File: src/rtl/device_info_collector.sv
// Per-run statistics collector for the stream-join kernel; optional stall counter under `DEVICE_INFO_STALL_CNT_EN.
// Latency: wr_start pulses one cycle after run_finish; ctrl_done pulses one cycle after wr_done.
// Backpressure: none on the event strobes; holds the record stable in S_WAIT until the write master reports wr_done.
module device_info_collector #(
    parameter int C_M_AXI_ADDR_WIDTH = 64,
    parameter int C_M_AXI_DATA_WIDTH = 512,
    parameter int C_CNT_WIDTH        = 64
) (
    input  logic                          aclk,
    input  logic                          areset,
    input  logic                          run_start,
    input  logic                          run_finish,
    input  logic [C_M_AXI_ADDR_WIDTH-1:0] run_addr_offset,
    input  logic                          tuple_valid,
    input  logic                          result_valid,
    input  logic                          stall_valid,
    output logic                          wr_start,
    output logic [C_M_AXI_ADDR_WIDTH-1:0] wr_addr_offset,
    output logic [C_M_AXI_DATA_WIDTH-1:0] wr_device_info,
    input  logic                          wr_done,
    output logic                          busy,
    output logic                          ctrl_done
);

    typedef enum logic [1:0] {S_IDLE, S_COUNT, S_ISSUE, S_WAIT} state_t;

    localparam logic [31:0]            MAGIC   = 32'h464A_4F49;
    localparam logic [C_CNT_WIDTH-1:0] CNT_MAX = '1;
    localparam logic [C_CNT_WIDTH-1:0] CNT_ONE = C_CNT_WIDTH'(1);

    state_t state, state_nxt;

    logic [C_CNT_WIDTH-1:0] cycle_cnt, tuple_cnt, result_cnt;
    logic [C_CNT_WIDTH-1:0] cycle_nxt, tuple_nxt, result_nxt;
    logic [63:0]            stall_field;
    logic [31:0]            run_id;
    logic [C_M_AXI_DATA_WIDTH-1:0] packed_word;

    // Saturating increment: counters stick at all-ones instead of wrapping.
    function automatic logic [C_CNT_WIDTH-1:0] sat_inc(input logic [C_CNT_WIDTH-1:0] v, input logic en);
        return (en && (v != CNT_MAX)) ? v + CNT_ONE : v;
    endfunction

    // State register.
    always_ff @(posedge aclk or posedge areset) begin
        if (areset) state <= S_IDLE;
        else        state <= state_nxt;
    end

    // Next-state logic; run_finish in S_IDLE and run_start outside S_IDLE are dropped.
    always_comb begin
        state_nxt = state;
        case (state)
            S_IDLE:  if (run_start)  state_nxt = S_COUNT;
            S_COUNT: if (run_finish) state_nxt = S_ISSUE;
            S_ISSUE:                 state_nxt = S_WAIT;
            S_WAIT:  if (wr_done)    state_nxt = S_IDLE;
            default:                 state_nxt = S_IDLE;
        endcase
    end

    // FSM outputs decoded from the registered state, so they clear immediately on reset.
    always_comb begin
        busy     = (state != S_IDLE);
        wr_start = (state == S_ISSUE);
    end

    // Counter values including this cycle's events; used both to update and to snapshot on run_finish.
    always_comb begin
        cycle_nxt  = sat_inc(cycle_cnt, 1'b1);
        tuple_nxt  = sat_inc(tuple_cnt, tuple_valid);
        result_nxt = sat_inc(result_cnt, result_valid);
    end

`ifdef DEVICE_INFO_STALL_CNT_EN
    logic [C_CNT_WIDTH-1:0] stall_cnt, stall_nxt;

    // Stall counter next value.
    always_comb stall_nxt = sat_inc(stall_cnt, stall_valid);

    // Stall counter: cleared on run start, counts in S_COUNT.
    always_ff @(posedge aclk or posedge areset) begin
        if (areset)                          stall_cnt <= '0;
        else if (state == S_IDLE && run_start) stall_cnt <= '0;
        else if (state == S_COUNT)           stall_cnt <= stall_nxt;
    end

    // Zero-extended stall field.
    always_comb stall_field = 64'(stall_nxt);
`else
    logic unused_stall;
    assign unused_stall = stall_valid;

    // No stall counter in this build: the field reads as zero.
    always_comb stall_field = 64'd0;
`endif

    // Pack the record LSB first; counters are zero-extended to 64-bit fields.
    always_comb begin
        packed_word          = '0;
        packed_word[63:0]    = 64'(cycle_nxt);
        packed_word[127:64]  = 64'(tuple_nxt);
        packed_word[191:128] = 64'(result_nxt);
        packed_word[255:192] = stall_field;
        packed_word[287:256] = MAGIC;
        packed_word[319:288] = run_id;
    end

    // Statistic counters and destination address latch.
    always_ff @(posedge aclk or posedge areset) begin
        if (areset) begin
            cycle_cnt      <= '0;
            tuple_cnt      <= '0;
            result_cnt     <= '0;
            wr_addr_offset <= '0;
        end else if (state == S_IDLE && run_start) begin
            cycle_cnt      <= '0;
            tuple_cnt      <= '0;
            result_cnt     <= '0;
            wr_addr_offset <= run_addr_offset;
        end else if (state == S_COUNT) begin
            cycle_cnt      <= cycle_nxt;
            tuple_cnt      <= tuple_nxt;
            result_cnt     <= result_nxt;
        end
    end

    // Snapshot the record at run_finish; it stays frozen until the next run finishes.
    always_ff @(posedge aclk or posedge areset) begin
        if (areset)                             wr_device_info <= '0;
        else if (state == S_COUNT && run_finish) wr_device_info <= packed_word;
    end

    // Completion pulse and run numbering; wr_done only counts while waiting for it.
    always_ff @(posedge aclk or posedge areset) begin
        if (areset) begin
            ctrl_done <= 1'b0;
            run_id    <= '0;
        end else begin
            ctrl_done <= (state == S_WAIT) && wr_done;
            if (state == S_WAIT && wr_done) run_id <= run_id + 32'd1;
        end
    end

endmodule

File: config.mk
export PLATFORM = ihp-sg13g2
export DESIGN_NAME = device_info_collector
export DESIGN_NICKNAME = d
export VERILOG_FILES = /design/src/rtl/device_info_collector.sv
export SDC_FILE = /design/constraint.sdc
export NUM_CORES = 1
export LEC_CHECK = 0
export BUFFER_PORTS_ARGS = -buffer_cell sg13g2_buf_2
export CAP_MARGIN = 20
export CORE_AREA = 35 35 341 344
export CTS_BUF_LIST = sg13g2_buf_4 sg13g2_buf_8
export DETAILED_ROUTE_END_ITERATION = 10
export DIE_AREA = 0 0 376 379
export GPL_TIMING_DRIVEN = 0
export PLACE_DENSITY = 0.83
export SYNTH_ARGS = -nofsm -noshare
export SYNTH_HDL_FRONTEND = slang
export SYNTH_SLANG_ARGS = --single-unit
File: constraint.sdc
create_clock -name aclk -period 16.8 [get_ports aclk]
set_input_delay 4.2 -clock aclk [delete_from_list [all_inputs] [get_ports aclk]]
set_output_delay 4.2 -clock aclk [all_outputs]
set_load 0.02 [all_outputs]
==> metrics.txt, run 1 <==
synthesized flop and latch total 516; Total Power 3.86 mW; Power Density 61.9 mW/mm^2; peak supply drop 0.00105 V; maximum number of pins on one net before global-route repair 17; IO buf count 372; Worst-Skew Late Latency 390 ps; setup violators final 0; post-synthesis cell area 0.0528 mm^2; H-tree level count 4; Hold Crit Class reg2reg; fin crit period 6010 ps; FF+latch area 0.0253 mm^2; Multi-input gate area 0.0211 mm^2; post-synth top area share 0.478; synth warn 1; Bufs on Longest Clock Path 3; status finished, violations left; area grow syn2layout 17.9%; Post-Synthesis Cells 3298; Post-CTS Repair Setup Buffers 0; pre-CTS setup slack 10360 ps; Final ANT Viol Nets 0; Fmax 166 MHz; TritonCTS sink count 516; synthesized area per cell 16.0 um^2; initial antenna violation count 0; sequential area share after synthesis 0.478; DR vias 27000; CTS Hold Bufs 0; number of fill cells 4515; post-DR wirelength/cell 35.5 um; fin crit share 0.358; Commonest cells post-synth buf_1 (547), dfrbpq_1 (516), nand2_1 (257); die span in x 376 um; Detailed Route Iter0 Violations 2258; vias in the first global route 26200; Crit path top cell by count buf_1; Initial Util 0.564; GPL Wtd Cong 0.623; Vias/cell 6.29; ys flop type dfrbpq_1; Hold Vio Cnt, Final 0; RSZ-0062 raised after global routing false; WS Path Type in2reg; largest area contributor in the netlist dfrbpq_1; nets@finish 4346; worst hold path depth 1; FP Rows 81; Leak 2330 nW; reg2reg path depth 12; Final Max Slew Viols 0; clock root buffer buf_8; crit start category primary input; largest cells by area after synthesis dfrbpq_1 (48%), buf_1 (7.5%), mux2_1 (4.8%); Hold Startpoint run_id[31]; TAP cells 0; worst hold endpoint run_id[31]; violated checks fanout limit; Critical Path AT 6270 ps; Slew HR 0.809; first-pass GRT wire length 215000 um; core area 0.0936 mm^2; total global routing track utilization 0.134; DP HPWL 124000 um; flop-to-flop setup slack 13920 ps; worst r2r dst result_cnt[1]; CTS buffer count 82; slowest CP cell buf_1; post-CTS resize count 0; worst r2r src state[0]; Critical Path Fanout Max 8; diode count 0; Residual DRC 0; max-fanout violation count 1; crit-path max cell delay 420 ps; I/O Pins 651; Synth cell types 35; Data required, critical path 17060 ps; Worst Tran Pin Value 479 ps; worst path cell trace buf_2 -> nand2_1 -> buf_2 -> buf_1 -> buf_1 -> buf_1 -> buf_1 -> buf_1 -> mux2_1; Setup WS post-layout 10790 ps; layout cell share with drive strength beyond 1 0.161; die area 0.143 mm^2; final hold slack 282 ps; GRT Residual Overflow 0; Routed WL 152000 um; Worst setup EP type flip-flop; Die Ht 379 um; 1st-pass router iterations 5; Worst-path clk slew 30 ps; top-count cell post-synth buf_1; Max Cap Violations 0; CTS tree built; Layout Skew 16.8 ps
cells by family after synthesis:
kind of cell    share of synthesized area
compound gates                      0.100
xor+xnor                           0.0448
buf+inv                             0.123
flops                               0.478
mux                                0.0477
other cells                      0.000137
simple gates                        0.206
per-stage QoR:
stage	instance area (um^2)	util	instances	TNS, ps
after floorplan	54800	-	3571	0
after global placement	58200	0.622	3943	-965
after detailed placement	60000	0.641	4190	0
after CTS	62300	0.665	4290	0
after global routing	62300	0.665	4290	0
final	62300	0.665	4290	0
how the worst max path moves through the flow:
| stage | from | endpoint | slack [ps] | depth (start not counted) |
|---|---|---|---|---|
| CTS | run_finish | wr_device_info[312] | 10800 | 9 |
| detailed placement | run_finish | wr_device_info[312] | 10360 | 9 |
| global placement | areset | wr_device_info[306] | -30 | 2 |
| global route | run_finish | wr_device_info[314] | 10740 | 9 |
| finish | run_finish | wr_device_info[312] | 10790 | 9 |
| floorplan | areset | ctrl_done | 3730 | 1 |
placed cells by master, fill, tap and decap left out:
| cell | count |
|---|---|
| and2_1 | 81 |
| nor3_2 | 14 |
| a21o_1 | 76 |
| or3_1 | 11 |
| and3_1 | 32 |
| nor2b_1 | 14 |
| buf_8 | 106 |
| nand3b_1 | 77 |
| xnor2_1 | 134 |
| tielo | 274 |
| or2_1 | 12 |
| buf_2 | 522 |
| or4_1 | 8 |
| a221oi_1 | 31 |
| nand2_1 | 257 |
| dfrbpq_1 | 516 |
| buf_4 | 25 |
| nor2_2 | 1 |
| buf_1 | 794 |
| a21oi_2 | 1 |
| mux2_1 | 139 |
| inv_1 | 112 |
| nor3_1 | 86 |
| a21oi_1 | 138 |
| nand4_1 | 109 |
| nor4_2 | 21 |
| nor4_1 | 74 |
| nand3_1 | 135 |
| a22oi_1 | 42 |
| o21ai_1 | 237 |
| nor2_1 | 110 |
| and4_1 | 48 |
| nand2b_1 | 22 |
| nor2b_2 | 1 |
| xor2_1 | 29 |
| inv_2 | 1 |
cell type report:
class                   count  area share
inverters                 110     0.00961
repair buffers            619      0.0829
multi-input cells        1940       0.338
flip-flops and latches    516       0.406
plain buffers             731      0.0948
clock buffers              97      0.0367
tie cells                 274      0.0319
clock inverters             3    0.000291
worst max-delay path: cells and delay by family:
family | cells | cell delay (ps)
buf+inv | 7 | 1780
mux | 1 | 220
simple gates | 1 | 50
where the power goes:
part | internal, mW | total (mW) | switching (mW)
clock | 0.425 | 0.754 | 0.328
sequential | 1.97 | 2.04 | 0.0661
combinational | 0.331 | 1.06 | 0.730
flip-flops by register name, summed over array words and instances (netlist names):
register,flops
cycle_cnt,64
tuple_cnt,64
run_id,32
result_cnt,64
ctrl_done,1
wr_device_info,225
wr_addr_offset,64
state,2
per-layer routing:
layer / GRT usage / vias up / routed length (um)
Metal5: 0.00175 / - / 775
Metal4: 0.00896 / 57 / 10900
Metal3: 0.225 / 1365 / 71100
Metal2: 0.307 / 12500 / 69500
Metal1: - / 13100 / -
No activity file was read; power rests on OpenSTA's default activity.
==> run 2: changes to the inputs <==
clock period = 5.6 ns   (was 16.8 ns; I/O delays follow)
==> run 2 against run 1 <==
  * The run still ends with fanout limit unresolved
  * Clock power rose to 3.0 times the previous value
  * Cell area barely moved
  * Utilization hardly changed
  * Via count up 0.42%
  * Clock-buffer cell count is the same
  * Critical path depth unchanged
  * Die area is the same
  * Power grew to 3.0 times the previous value
  * Sequential power grew to 3.0 times the previous value
  * Register-to-register slack got worse by 11000 ps
  * Setup slack worse by 8500 ps
  * Critical path type unchanged
  * Largest cell class unchanged
==> metrics.txt, run 2 (same netlist as run 1, synthesis figures left out) <==
wire length on Metal2 70700 um; commonest non-fill, non-tap cell in the layout buf_1; Layout Skew 16.4 ps; buffers and inverters on the worst path 7; H-tree level count 4; setup violators final 0; Metal2 track demand over resource 0.310; nets@finish 4349; initial antenna violation count 0; Hold Crit Class reg2reg; GPL Wtd Cong 0.625; Worst setup EP type flip-flop; DR WL Metal3 70900 um; IO buf count 372; Crit path top cell by count buf_1; Worst-Skew Late Latency 380 ps; Detailed Route Iter0 Violations 2382; Max Cap Violations 0; Metal3 Usage GRT 0.225; vias in the first global route 26100; Data required, critical path 5860 ps; most frequent cells in the layout buf_1 (797), buf_2 (522), dfrbpq_1 (516); Final Max Slew Viols 0; maximum number of pins on one net before global-route repair 17; crit start category primary input; GRT Max-Usage Layer Metal2; FP Rows 81; GRT Residual Overflow 0; fin crit share 0.588; setup_tns 0 ps; WS Path Type in2reg; max reg flops 225; RSZ-0062 raised after global routing false; slowest CP cell buf_1; Bufs on Longest Clock Path 3; fin crit period 3290 ps; post-DR wirelength/cell 36.0 um; layout cell share with drive strength beyond 1 0.161; I/O Pins 651; Worst-path clk slew 30 ps; Vias/cell 6.31; violated checks fanout limit; area grow syn2layout 17.9%; DR vias 27100; core area 0.0936 mm^2; TritonCTS sink count 516; GRT Metal4 Usage 0.0116; first-pass GRT wire length 216000 um; Power Density 186 mW/mm^2; DP HPWL 125000 um; Die Ht 379 um; CTS tree built; Initial Util 0.564; Critical Path Fanout Max 8; die span in x 376 um; post-CTS resize count 0; crit-path max cell delay 440 ps; max-fanout violation count 1; TAP cells 0; routed wl Metal4 11900 um; Worst Tran Pin Value 510 ps; CTS Hold Bufs 0; Hold Vio Cnt, Final 0; CP delay by family, top buffers and inverters; Reg with most FFs wr_device_info; Routed WL 154000 um; die area 0.143 mm^2; 1st-pass router iterations 5; Fmax 304 MHz; clock root buffer buf_8; Leak 2310 nW; status finished, violations left; Final ANT Viol Nets 0; worst path cell trace buf_2 -> nand2_1 -> buf_2 -> buf_1 -> buf_1 -> buf_1 -> buf_1 -> buf_1 -> mux2_1; Critical Path AT 3550 ps; diode count 0; total global routing track utilization 0.135; Post-CTS Repair Setup Buffers 0; peak supply drop 0.00385 V; CTS buffer count 82; Final Util 0.666; Slew HR 0.797; Residual DRC 0
-- run 2: cell types whose count changed in the layout (fill, tap and decap cells not counted) --
cell / before / now
inv_4: 0 / 1
inv_1: 112 / 111
buf_1: 794 / 797
-- run 2: through the flow --
step	area (um^2)	std cells	hold WS (ps)	power, mW	worst slack (ps)
final	62300	4293	279	11.6	2310
after global routing	62300	4293	295	12.0	2300
after CTS	62300	4293	284	11.5	2420
after detailed placement	60000	4193	275	9.31	1980
after global placement	58200	3943	270	9.03	475
after floorplan	54800	3571	256	7.79	1780
-- run 2: path summary, 6_finish.rpt --
check | start | to | slack, ps | depth (start not counted)
setup / recovery | run_finish | wr_device_info[314] | 2310 | 9
hold / removal | wr_device_info[71] | wr_device_info[71] | 280 | 2
setup reg to reg | state[1] | wr_device_info[314] | 2630 | 12
hold reg to reg | wr_device_info[71] | wr_device_info[71] | 280 | 2
max in group asynchronous | areset | result_cnt[36] | 2990 | 7
min in group asynchronous | areset | tuple_cnt[27] | 1590 | 4
-- run 2: where the power goes --
part	internal, mW	switching, mW	total (mW)
Combinational	0.995	2.21	3.20
Sequential	5.92	0.207	6.13
Clock	1.27	0.990	2.27
-- run 2: worst min-delay path: cells and delay by family (launching register included) --
kind             cells  cell delay (ps)
AO/OA/AOI/OAI        1               40
flip-flops           1              180
AND/OR/NAND/NOR      1               30
-- run 2: routing by layer --
metal / vias up / share of wire
Metal1: 13000 / -
Metal2: 12500 / 0.46
Metal3: 1488 / 0.46
Metal4: 74 / 0.077
Metal5: - / 0.0060
-- run 2: layout make-up --
class                   instances  area, um^2
tie cells                     274        1990
flip-flops and latches        516       25300
clock buffers                  97        2290
repair buffers                622        5190
inverters                     110         604
multi-input cells            1940       21100
clock inverters                 3        18.1
plain buffers                 731        5910
fillers                      4556       31300
==> run 3: changes to the inputs <==
ABC_AREA = 1   (was not set)
CORE_AREA = 35 35 329 332   (was 35 35 341 344)
DIE_AREA = 0 0 364 367   (was 0 0 376 379)
clock period = 3.3 ns   (was 5.6 ns; I/O delays follow)
==> run 3 against run 2 <==
  * The run still ends with fanout limit unresolved
  * Critical path depth rose by 16
  * Cell area decreased by 8.7%
  * Register-to-register slack worse by 2300 ps
  * Global-route usage is 2.6 points lower
  * Clock skew is 4.5 ps lower
  * Flip-flop and latch count unchanged
  * First-iteration DRC count decreased by 60%
  * Synthesized cell count shrank 13%
  * Clock power increased by 67%
  * Die area down 6.3%
  * Utilization about the same
  * Largest cell class unchanged
==> metrics.txt, run 3 <==
setup_tns 0 ps; Leak 2160 nW; placed cell area 0.0546 mm^2; most frequent cells in the layout buf_1 (598), dfrbpq_1 (516), nand2_1 (452); max reg flops 225; Residual DRC 0; GRT Residual Overflow 0; Fmax 332 MHz; xor and xnor area share after synthesis 0.0470; TAP cells 0; die span in x 364 um; Critical Path Fanout Max 8; FP Rows 77; routed wl Metal4 2490 um; peak supply drop 0.0100 V; post-synth top area share 0.528; CTS tree built; synthesized area per cell 16.7 um^2; simple logic cell fraction of the synthesized area 0.205; Inst Count DP 3701; Final Util 0.666; core area 0.0855 mm^2; Commonest cells post-synth dfrbpq_1 (516), nand2_1 (452), buf_1 (416); FF+latch area 0.0253 mm^2; DR WL Metal3 58000 um; Synth cell types 35; Data required, critical path 3560 ps; Post-Synthesis Cells 2868; Hold Crit Class reg2reg; clock root buffer buf_8; diode count 0; final hold slack 281 ps; violated checks fanout limit; complex-gate fraction of the synthesized area 0.0454; maximum number of pins on one net before global-route repair 17; Power Density 350 mW/mm^2; Layout Skew 12.0 ps; H-tree level count 4; main combinational cell family by area after synthesis simple AND/OR/NAND/NOR gates; largest area contributor in the netlist dfrbpq_1; Routed WL 116000 um; initial antenna violation count 0; die area 0.134 mm^2; post-DR wirelength/cell 30.4 um; area grow syn2layout 18.9%; post-synthesis cell area 0.0478 mm^2; Critical Path AT 3270 ps; pre-CTS setup slack 218 ps; Setup WS post-layout 289 ps; I/O Pins 651; CTS Hold Bufs 0; CTS buffer count 82; Initial Util 0.560; synthesized flop and latch total 516; RSZ-0062 raised after global routing false; commonest non-fill, non-tap cell in the layout buf_1; top-count cell post-synth dfrbpq_1; final instance area 0.0569 mm^2; number of fill cells 4078; total global routing track utilization 0.109; synth warn 1; Worst-Skew Late Latency 380 ps; Reg with most FFs wr_device_info; Vias/cell 5.37; Final ANT Viol Nets 0; Hold Vio Cnt, Final 0; Multi-input gate area 0.0172 mm^2; fin crit share 0.912; max-fanout violation count 1; Slew HR 0.809; first-pass GRT wire length 165000 um; Total Power 19.9 mW; status finished, violations left; 1st-pass router iterations 5; Worst-path clk slew 30 ps; ys flop type dfrbpq_1; sequential area share after synthesis 0.528; crit start category flip-flop; layout cell share with drive strength beyond 1 0.225; wire length on Metal2 55300 um; Final Non-Filler Cells 3802; WS Path Type reg2reg; Max Cap Violations 0; fin crit period 3010 ps; DR vias 20400; Detailed Route Iter0 Violations 943; setup violators final 0; TritonCTS sink count 516; mux cell area share after synthesis 0.0633; Final Max Slew Viols 0; Worst Tran Pin Value 480 ps; Die Ht 367 um; largest cells by area after synthesis dfrbpq_1 (53%), nand2_2 (7.0%), nand2_1 (6.9%); GPL Wtd Cong 0.622; IO buf count 375; Worst setup EP type flip-flop; DP HPWL 95700 um; vias in the first global route 21500; Bufs on Longest Clock Path 3; nets@finish 3860
## run 3: changes by cell type after synthesis, moves of 75 or more
| cell | delta |
|---|---|
| nand2_1 | +195 |
| nand4_1 | -75 |
| nand3_1 | -78 |
| a21o_1 | -76 |
| inv_1 | +118 |
| buf_1 | -131 |
| nand2_2 | +306 |
| buf_2 | -144 |
| and2_1 | -76 |
| a21oi_1 | -88 |
## run 3: final timing paths
path	startpoint	endpoint	slack, ps	cells after the start
min in group asynchronous	areset	cycle_cnt[29]	1110	4
setup / recovery	cycle_cnt[0]	cycle_cnt[8]	290	25
setup reg to reg	cycle_cnt[0]	cycle_cnt[8]	290	25
hold reg to reg	run_id[15]	run_id[15]	280	1
max in group asynchronous	areset	result_cnt[4]	1220	7
hold / removal	run_id[15]	run_id[15]	280	1
## run 3: power by group
part	total [mW]	internal, mW	switching (mW)
Clock	3.78	2.16	1.62
Sequential	10.7	10.2	0.443
Combinational	5.43	2.06	3.37
Total	19.9	14.5	5.43
## run 3: area by class of cell
cell class	instances	area share
clock inverter	1	0.000191
buffer	461	0.0713
sequential	516	0.444
timing repair buffer	563	0.0839
clock buffer	97	0.0402
inverter	231	0.0223
tie	274	0.0349
multi-input combinational	1659	0.303
## run 3: metal layers
layer	part of all wire	vias up	global-route usage
Metal3	0.50	337	0.200
Metal1	-	10800	-
Metal4	0.022	2	0.00202
Metal5	0.000026	-	0
Metal2	0.48	9283	0.239
## run 3: worst max-delay path: stages (launching register included)
cell	delay, ps
dfrbpq_1	210
buf_16	90
nand2_2	50
nor3_2	120
nand4_1	120
buf_4	120
nor3_2	110
nand4_1	120
buf_4	120
nor3_2	120
nand4_1	140
buf_4	120
nor3_2	130
nand3_1	100
buf_4	110
nor3_2	110
nand3_1	100
buf_4	110
nor3_2	90
nand3_1	130
buf_8	160
buf_16	90
buf_2	150
nand2_2	70
nand2_2	50
nand2_2	40
## run 3: cell families after synthesis
family	Yosys count
xor+xnor	155
compound gates	239
other cells	1
simple gates	1098
buf+inv	692
flops	516
mux	167
## run 3: what timing repair did
item,CTS,global route
setup buffers,0,3
hold endpoints to repair,0,0
endpoints found under the setup margin,0,96
gates resized for setup,0,6
